==> config.mk <==
export PLATFORM = asap7
export DESIGN_NAME = mux_rr_8to1
export DESIGN_NICKNAME = d
export VERILOG_FILES = /design/src/rtl/mux_rr_8to1.sv
export SDC_FILE = /design/constraint.sdc
export NUM_CORES = 1
export LEC_CHECK = 0
export ABC_AREA = 1
export BUFFER_PORTS_ARGS = -buffer_cell BUFx2_ASAP7_75t_R
export CAP_MARGIN = 5
export CORE_MARGIN = 2
export CORE_UTILIZATION = 51
export CORNER = TC
export DETAILED_ROUTE_END_ITERATION = 16
export GPL_ROUTABILITY_DRIVEN = 0
export HOLD_SLACK_MARGIN = 6.0
export PLACE_DENSITY = 0.88
export SLEW_MARGIN = 15
export SYNTH_ARGS = -nofsm -noshare
export SYNTH_HDL_FRONTEND = slang
export SYNTH_SLANG_ARGS = --single-unit
==> constraint.sdc <==
# times in ps, capacitances in fF
create_clock -name clk -period 870 [get_ports clk]
set_input_delay 87 -clock clk [delete_from_list [all_inputs] [get_ports clk]]
set_output_delay 87 -clock clk [all_outputs]
set_load 0.5 [all_outputs]
==> src/rtl/mux_rr_8to1.sv <==
// 8-to-1 round-robin merge with a single registered output slot.
// Channels present valid/ready handshakes; one channel is granted per free
// slot, searching upward from the channel after the last one granted.
module mux_rr_8to1 #(
    parameter int width = 8,
    parameter int snum  = 3
) (
    input  logic               clk,
    input  logic               rst,
    input  logic [width-1:0]   i0,
    input  logic [width-1:0]   i1,
    input  logic [width-1:0]   i2,
    input  logic [width-1:0]   i3,
    input  logic [width-1:0]   i4,
    input  logic [width-1:0]   i5,
    input  logic [width-1:0]   i6,
    input  logic [width-1:0]   i7,
    input  logic [7:0]         i_valid,
    output logic [7:0]         i_ready,
    output logic [width-1:0]   o,
    output logic [snum-1:0]    sel,
    output logic               o_valid,
    input  logic               o_ready
);

    localparam int nch = 8;

    logic [nch*width-1:0] din_flat;
    logic [width-1:0]     din [nch];

    logic [width-1:0] o_reg;
    logic [2:0]       sel_reg;
    logic             o_valid_reg;
    logic [2:0]       ptr_reg;

    logic             slot_free;
    logic             grant_found;
    logic [2:0]       grant_idx;
    logic             take;

    assign din_flat = {i7, i6, i5, i4, i3, i2, i1, i0};

    // Unpack the channel inputs into an indexable array.
    generate
        for (genvar gi = 0; gi < nch; gi++) begin : g_din
            assign din[gi] = din_flat[gi*width +: width];
        end
    endgenerate

    // The slot can take a new word when empty or when its word leaves now.
    assign slot_free = !o_valid_reg || o_ready;

    // Round-robin search: ptr+1 .. ptr+8 (mod 8); the last candidate is ptr
    // itself so a lone requester that was just served is still granted.
    always_comb begin
        logic [2:0] cand;
        grant_found = 1'b0;
        grant_idx   = 3'd0;
        cand        = 3'd0;
        for (int k = 1; k <= nch; k++) begin
            cand = ptr_reg + 3'(k);
            if (!grant_found && i_valid[cand]) begin
                grant_found = 1'b1;
                grant_idx   = cand;
            end
        end
    end

    // A grant happens only outside reset with a free slot and a requester.
    assign take = !rst && slot_free && grant_found;

    // One-hot ready on the granted channel; grant_idx is always a requester.
    generate
        for (genvar gi = 0; gi < nch; gi++) begin : g_ready
            assign i_ready[gi] = take && (grant_idx == 3'(gi));
        end
    endgenerate

    // Output slot and round-robin pointer update.
    always_ff @(posedge clk) begin
        if (rst) begin
            o_reg       <= '0;
            sel_reg     <= 3'd0;
            o_valid_reg <= 1'b0;
            ptr_reg     <= 3'd7;
        end else if (slot_free) begin
            if (grant_found) begin
                o_reg       <= din[grant_idx];
                sel_reg     <= grant_idx;
                o_valid_reg <= 1'b1;
                ptr_reg     <= grant_idx;
            end else begin
                o_valid_reg <= 1'b0;
            end
        end
    end

    assign o       = o_reg;
    assign sel     = snum'(sel_reg);
    assign o_valid = o_valid_reg;

endmodule
==> results_dict.tcl, run 1 <==
set metrics [dict create \
    syn-instance-count 379 \
    worstMarginPinSlew_ps 161.1 \
    status "complete, no violations" \
    finalNetCount 538 \
    skew_ps 2.967 \
    rows 32 \
    fin_crit_ps 812.9 \
    cts_tree "built" \
    reg2reg_from "ptr_reg[0]" \
    grt_max_degree 27 \
    cts_max_path_buffers 2 \
    clk_latency_ps 43 \
    ys_ff_latch 15 \
    synthDistinctLibCells 31 \
    ctsHoldBuffers 0 \
    r2r-end "o[7]" \
    antenna_cells 0 \
    overflow 0 \
    viasPerCell 6.190 \
    max_freq_ghz 1.230 \
    drv_cap 0 \
    ant_nets 0 \
    timing_worst_setup_path_type "reg -> out" \
    final_util 0.6260 \
    syn-cell-area_um2 40.42 \
    wl_per_cell_um 1.779 \
    worstPathArrival_ps 726 \
    rsz0062_at_grt "false" \
    critPathCaptureType "primary output" \
    syn_nets 454 \
    die_height_um 12.90 \
    tns_ps 0 \
    dieArea_um2 166.5 \
    drt_iter0_markers 25 \
    relSlewSlack 0.4965 \
    clockRootBuffer "BUFx2" \
    ios 95 \
    area_growth_pct 17.78 \
    yosys_warnings 1 \
    clkTransAtPathRegs_ps 27 \
    crit_required_ps 783 \
    drc_errors 0 \
    ctsHtreeMaxLevel 1 \
    grt_pass1_wl_um 1508 \
    slowest_stage "NAND2x2" \
    drive_gt1_frac 0.3355 \
    initial_core_util 0.5314 \
    synth_flop_cell "DFFHQNx1" \
    instances_no_fill 526 \
    slowest_delay_ps 100 \
    dieWidth_um 12.90 \
    rr_worst_depth 17 \
    numCtsBuffers 3 \
    portBuffers 94 \
    syn_avg_cell_area_um2 0.1066 \
    setup_violations 0 \
    first_pass_iters 3 \
    ys_seq_area_frac 0.1082 \
    layout_commonest_cell "BUFx2" \
    hp-class "reg -> reg" \
    largest_register_ff_count 8 \
    dp.cells 522 \
    dp_hpwl_um 832 \
    crit_end "i_ready[6]" \
    cts.sinks 15 \
    core_region_area_um2 76.05 \
    synthArstFlopShare 0 \
    r2r_slack_ps 186 \
    holdWs_ps 65.60 \
    cts-resized-gates 0 \
    grt_util_all_layers 0.06765 \
    setup.worst_path.start "ptr_reg[0]" \
    cp_cell_sequence "INVx2 > NAND2x1 > AO21x1 > OAI21x1 > NAND2x1 > AND2x2 > INVx1 > NOR3x2 > NAND3x2 > NOR3x1 > BUFx3 > INVx1 > NAND2x2 > NOR2x1 > AND2x2 > BUFx2" \
    start_kind "flip-flop" \
    worstPathMaxFanout 26 \
    slew_violations 0 \
    hold_violations 0 \
    postCtsSetupBuffers 0 \
    finalCritPeriodShare 0.9344 \
    final_cell_mix "BUFx2, NAND2x1, INVx1, AOI21x1, OAI21x1" \
    routed-via-count 3256 \
    grt_pass1_vias 3251 \
    wl_um 936 \
]
## metrics by stage
step / area, um2 / setup slack (ps)
6_report: 47.60 / 57.05
5_1_grt: 47.60 / 33.31
4_1_cts: 47.60 / 71.18
3_5_place_dp: 47.31 / 123.4
3_3_place_gp: 47.31 / 140.6
2_1_floorplan: 40.42 / 343.8
## logic make-up after synthesis
group,count (synthesis),synth area share
AO/OA/AOI/OAI,111,0.3092
XOR/XNOR,5,0.01984
buffers and inverters,77,0.1172
flip-flops,15,0.1082
AND/OR/NAND/NOR,171,0.4455
## per-layer routing
metal / vias to the layer above / global-route usage / wire length (um)
M7: - / 0 / 0
M6: 0 / 0 / 0
M5: 0 / 0.02254 / 57
M2: 1635 / 0.1247 / 294
M4: 50 / 0.04951 / 144
M3: 199 / 0.1348 / 439
M1: 1372 / - / -
## cell usage after synthesis (7+ instances only)
cell type,n,area share
BUFx3,7,0.015
AND2x2,26,0.056
NOR3x1,14,0.056
INVx1,55,0.060
NOR2x1,23,0.050
AO21x1,16,0.035
NAND2x1,78,0.17
NOR2x2,7,0.025
OAI21x1,35,0.10
NAND3x1,8,0.032
AOI21x1,54,0.16
DFFHQNx1,15,0.11
## layout make-up
type                       instances  area, um2
multi-input combinational        287      31.30
fill                             428      28.45
timing repair buffer              97      7.115
sequential                        15      4.374
inverter                          59      2.654
tap                               64      1.866
clock buffer                       4     0.2916
## worst min-delay path by stage
stage | depth (start not counted) | from | to
finish | 2 | sel[1] | sel[1]
CTS | 2 | sel[1] | sel[1]
floorplan | 2 | sel[0] | sel[0]
global route | 2 | sel[2] | sel[2]
global placement | 2 | sel[2] | sel[2]
detailed placement | 2 | sel[1] | sel[1]
## critical path, delay by kind of cell (launching register included)
kind / cells / cell delay, ps
flops: 1 / 99
compound gates: 2 / 42
simple gates: 9 / 311
buf+inv: 5 / 211
Power of run 1 is left out: the tool's default activity adds up to more than one toggle a clock period on the data nets, which glitch-free logic cannot reach.
==> run 2, diff against run 1 <==
CORE_MARGIN = 1   (was 2)
==> results_dict.tcl, run 2 (synthesis gave the netlist of run 1 again) <==
set metrics [dict create \
    status "complete, no violations" \
    drc_errors 0 \
    clockRootBuffer "BUFx2" \
    wirelength_m2_um 291 \
    grt_pass1_vias 3334 \
    ctsHoldBuffers 0 \
    drv_cap 0 \
    final_cell_mix "BUFx2, NAND2x1, INVx1, AOI21x1, OAI21x1" \
    routed-wl-m3_um 428 \
    dieWidth_um 10.90 \
    dp_slack_ps 39.46 \
    slowest_stage "DFFHQNx1" \
    initial_core_util 0.5282 \
    fin_crit_ps 810.6 \
    design_area_um2 47.98 \
    slew_violations 0 \
    first_pass_iters 2 \
    clkTransAtPathRegs_ps 31 \
    skew_ps 3.542 \
    cp_cell_sequence "INVx2 > NAND2x1 > AO21x1 > OAI21x1 > NAND2x1 > AND2x2 > INVx1 > NOR3x2 > NAND3x2 > NOR3x1 > INVx2 > NAND2x2 > NOR2x1 > AND2x2 > BUFx2" \
    cts.sinks 15 \
    grt_max_degree 25 \
    hold_violations 0 \
    n_fill_cell 416 \
    ant_nets 0 \
    numCtsBuffers 3 \
    routed-via-count 3310 \
    crit_required_ps 783 \
    tns_ps 0 \
    dpl-instance-area_um2 47.22 \
    start_kind "flip-flop" \
    finalCritPeriodShare 0.9317 \
    cts_max_path_buffers 2 \
    relSlewSlack 0.4841 \
    rows 32 \
    drive_gt1_frac 0.3355 \
    hp-class "in -> reg" \
    setup_slack_ps 59.42 \
    worstPathArrival_ps 724 \
    ctsHtreeMaxLevel 1 \
    worstPathMaxFanout 16 \
    wl_per_cell_um 1.660 \
    cpLargestDelayFamily "simple AND/OR/NAND/NOR gates" \
    postCtsSetupBuffers 0 \
    setup_violations 0 \
    wl_um 873 \
    dieArea_um2 118.9 \
    dp_hpwl_um 734.9 \
    cp.buffers_inverters 4 \
    die_height_um 10.90 \
    slowest_delay_ps 116 \
    drt_iter0_markers 41 \
    largest_register_ff_count 8 \
    cts_tree "built" \
    worstMarginPinSlew_ps 165.1 \
    dr_wl_m4_um 111 \
    ios 95 \
    viasPerCell 6.293 \
    layout_commonest_cell "BUFx2" \
    core_region_area_um2 76.52 \
    grt_pass1_wl_um 1433 \
    area_growth_pct 18.72 \
    timing_worst_setup_path_type "reg -> out" \
    overflow 0 \
    rsz0062_at_grt "false" \
    critPathCaptureType "primary output" \
    max_freq_ghz 1.234 \
    portBuffers 94 \
    clk_latency_ps 45 \
    finalNetCount 538 \
    grt_util_all_layers 0.08990 \
    antenna_cells 0 \
]
[run 2: path summary, 6_finish.rpt]
check | to | start | slack, ps | cells past startpoint
max reg2reg | o[0] | ptr_reg[0] | 156 | 16
min | o[2] | rst | 64 | 2
min reg2reg | sel[0] | sel[0] | 65 | 2
max | i_ready[6] | ptr_reg[0] | 59 | 15
[run 2: layout make-up]
cell class	instances	area, um2	share of cell area
Multi-Input combinational cell	288	31.39	0.6542
Timing Repair Buffer	96	7.028	0.1465
Sequential cell	15	4.374	0.09116
Inverter	59	2.668	0.05561
Tap cell	64	1.866	0.03889
Clock buffer	4	0.6561	0.01367
[run 2: stage by stage]
step	instances	hold WS, ps	util
after floorplan	379	64.34	-
after global routing	526	63.28	0.6271
final	526	64.09	0.6271
after detailed placement	521	65.33	0.6172
after CTS	526	64.08	0.6269
after global placement	521	65.51	0.6172
[run 2: metal layers]
layer,share of wire,GRT usage,vias up
M5,0.047,0.02813,0
M3,0.49,0.1877,207
M1,-,-,1372
M6,0,0,0
M4,0.13,0.04748,42
M2,0.33,0.1724,1689
M7,0,0,-
[run 2: repair_timing]
item                                    4_1_cts  5_1_grt
cloned                                        1        0
resized for setup                             0        1
endpoints found under the setup margin        4        4
pin swaps                                     1        0
Power of run 2 is left out for the same reason.
==> run 3, diff against run 2 <==
CORE_UTILIZATION = 58   (was 51)
PLACE_DENSITY = 0.95   (was 0.88)
==> results_dict.tcl, run 3 (synthesis gave the netlist of run 1 again) <==
set metrics [dict create \
    cp.buffers_inverters 5 \
    first_pass_iters 3 \
    drv_cap 0 \
    worstPathMaxFanout 17 \
    cts.sinks 15 \
    die_height_um 10.35 \
    layout_commonest_cell "BUFx2" \
    dieWidth_um 10.35 \
    area_growth_pct 17.71 \
    ctsHoldBuffers 0 \
    dp_slack_ps 88.88 \
    cts_tree "built" \
    viasPerCell 6.434 \
    routed-via-count 3365 \
    slowest_stage "DFFHQNx1" \
    postCtsSetupBuffers 0 \
    dp_hpwl_um 759.6 \
    hp-start "sel[2]" \
    worstMarginPinSlew_ps 164.7 \
    cp_cell_sequence "INVx2 > NAND2x1 > AO21x1 > OAI21x1 > NAND2x1 > AND2x2 > INVx1 > NOR3x2 > NAND3x2 > NOR3x1 > BUFx3 > INVx1 > NAND2x2 > NOR2x1 > AND2x2 > BUFx2" \
    wirelength_m2_um 302 \
    dr_wl_m4_um 105 \
    grt_max_degree 27 \
    slew_violations 0 \
    relSlewSlack 0.4852 \
    rsz0062_at_grt "false" \
    n_fill_cell 326 \
    critPathCaptureType "primary output" \
    overflow 0 \
    wl_per_cell_um 1.704 \
    cpLargestDelayFamily "simple AND/OR/NAND/NOR gates" \
    clockRootBuffer "BUFx2" \
    start_kind "flip-flop" \
    cts_max_path_buffers 2 \
    core_region_area_um2 67.36 \
    portBuffers 94 \
    grt_pass1_vias 3399 \
    dieArea_um2 107.1 \
    routed-wl-m3_um 435 \
    reg2reg_from "ptr_reg[0]" \
    numCtsBuffers 3 \
    crit_required_ps 783 \
    holdPathEnd "sel[2]" \
    rr_worst_depth 17 \
    worstPathArrival_ps 725 \
    rows 30 \
    skew_ps 2.628 \
    initial_core_util 0.6000 \
    largest_register_ff_count 8 \
    finalNetCount 539 \
    clkTransAtPathRegs_ps 27 \
    final_util 0.7063 \
    r2r_slack_ps 151 \
    setup_violations 0 \
    setup_slack_ps 58.50 \
    drive_gt1_frac 0.3348 \
    hold_violations 0 \
    wl_um 891 \
    finalCritPeriodShare 0.9328 \
    timing_worst_setup_path_type "reg -> out" \
    ios 95 \
    ctsHtreeMaxLevel 1 \
    grt_util_all_layers 0.1032 \
    instances_no_fill 523 \
    status "complete, no violations" \
    dp.cells 518 \
    slowest_delay_ps 125 \
    cts-resized-gates 0 \
    ant_nets 0 \
    hp-class "reg -> reg" \
    drt_iter0_markers 63 \
    max_freq_ghz 1.232 \
    antenna_cells 0 \
    clk_latency_ps 44 \
    grt_pass1_wl_um 1485 \
    drc_errors 0 \
    tns_ps 0 \
    r2r-end "o[5]" \
    whs_path_depth 2 \
    fin_crit_ps 811.5 \
    final_cell_mix "BUFx2, NAND2x1, INVx1, AOI21x1, OAI21x1" \
]
[run 3: changes by cell type in the layout (fill, tap and decap cells not counted)]
cell / change
INVx1: +1
BUFx2: +1
INVx2: -1
BUFx3: +1
BUFx24: -1
[run 3: worst max path at each step]
stage                          start          to  slack [ps]  depth (start not counted)
after floorplan           ptr_reg[0]  i_ready[3]         344                         18
after global placement    ptr_reg[0]  i_ready[6]         104                         16
after detailed placement  ptr_reg[0]  i_ready[6]          89                         16
after CTS                 ptr_reg[0]  i_ready[6]          34                         16
after global routing      ptr_reg[0]  i_ready[6]          31                         16
final                     ptr_reg[0]  i_ready[4]          58                         16
[run 3: area by class of cell]
class	count	area, um2	share of cell area
clock buffers	4	0.2916	0.006129
inverters	59	2.654	0.05578
multi-input cells	288	31.39	0.6598
flip-flops and latches	15	4.374	0.09194
well taps	60	1.750	0.03678
repair buffers	97	7.115	0.1496
[run 3: routing by layer]
layer | global-route usage | share of wire | vias to the layer above
M1 | - | - | 1374
M2 | 0.2151 | 0.34 | 1737
M3 | 0.2063 | 0.49 | 212
M4 | 0.04611 | 0.12 | 42
M5 | 0.03482 | 0.054 | 0
M6 | 0 | 0 | 0
M7 | 0 | 0 | -
[run 3: worst min-delay path: cells and delay by family (launching register included)]
kind                   cells  cell delay, ps
flip-flops                 1              51
AO/OA/AOI/OAI              1              21
buffers and inverters      1              11
[run 3: per-stage QoR]
| step | cell area, um2 | hold WS (ps) |
|---|---|---|
| floorplan | 40.42 | 64.34 |
| global placement | 47.20 | 65.65 |
| detailed placement | 47.20 | 66.30 |
| CTS | 47.49 | 66.01 |
| global route | 47.57 | 67.55 |
| finish | 47.57 | 66.36 |
Power of run 3 is left out for the same reason.
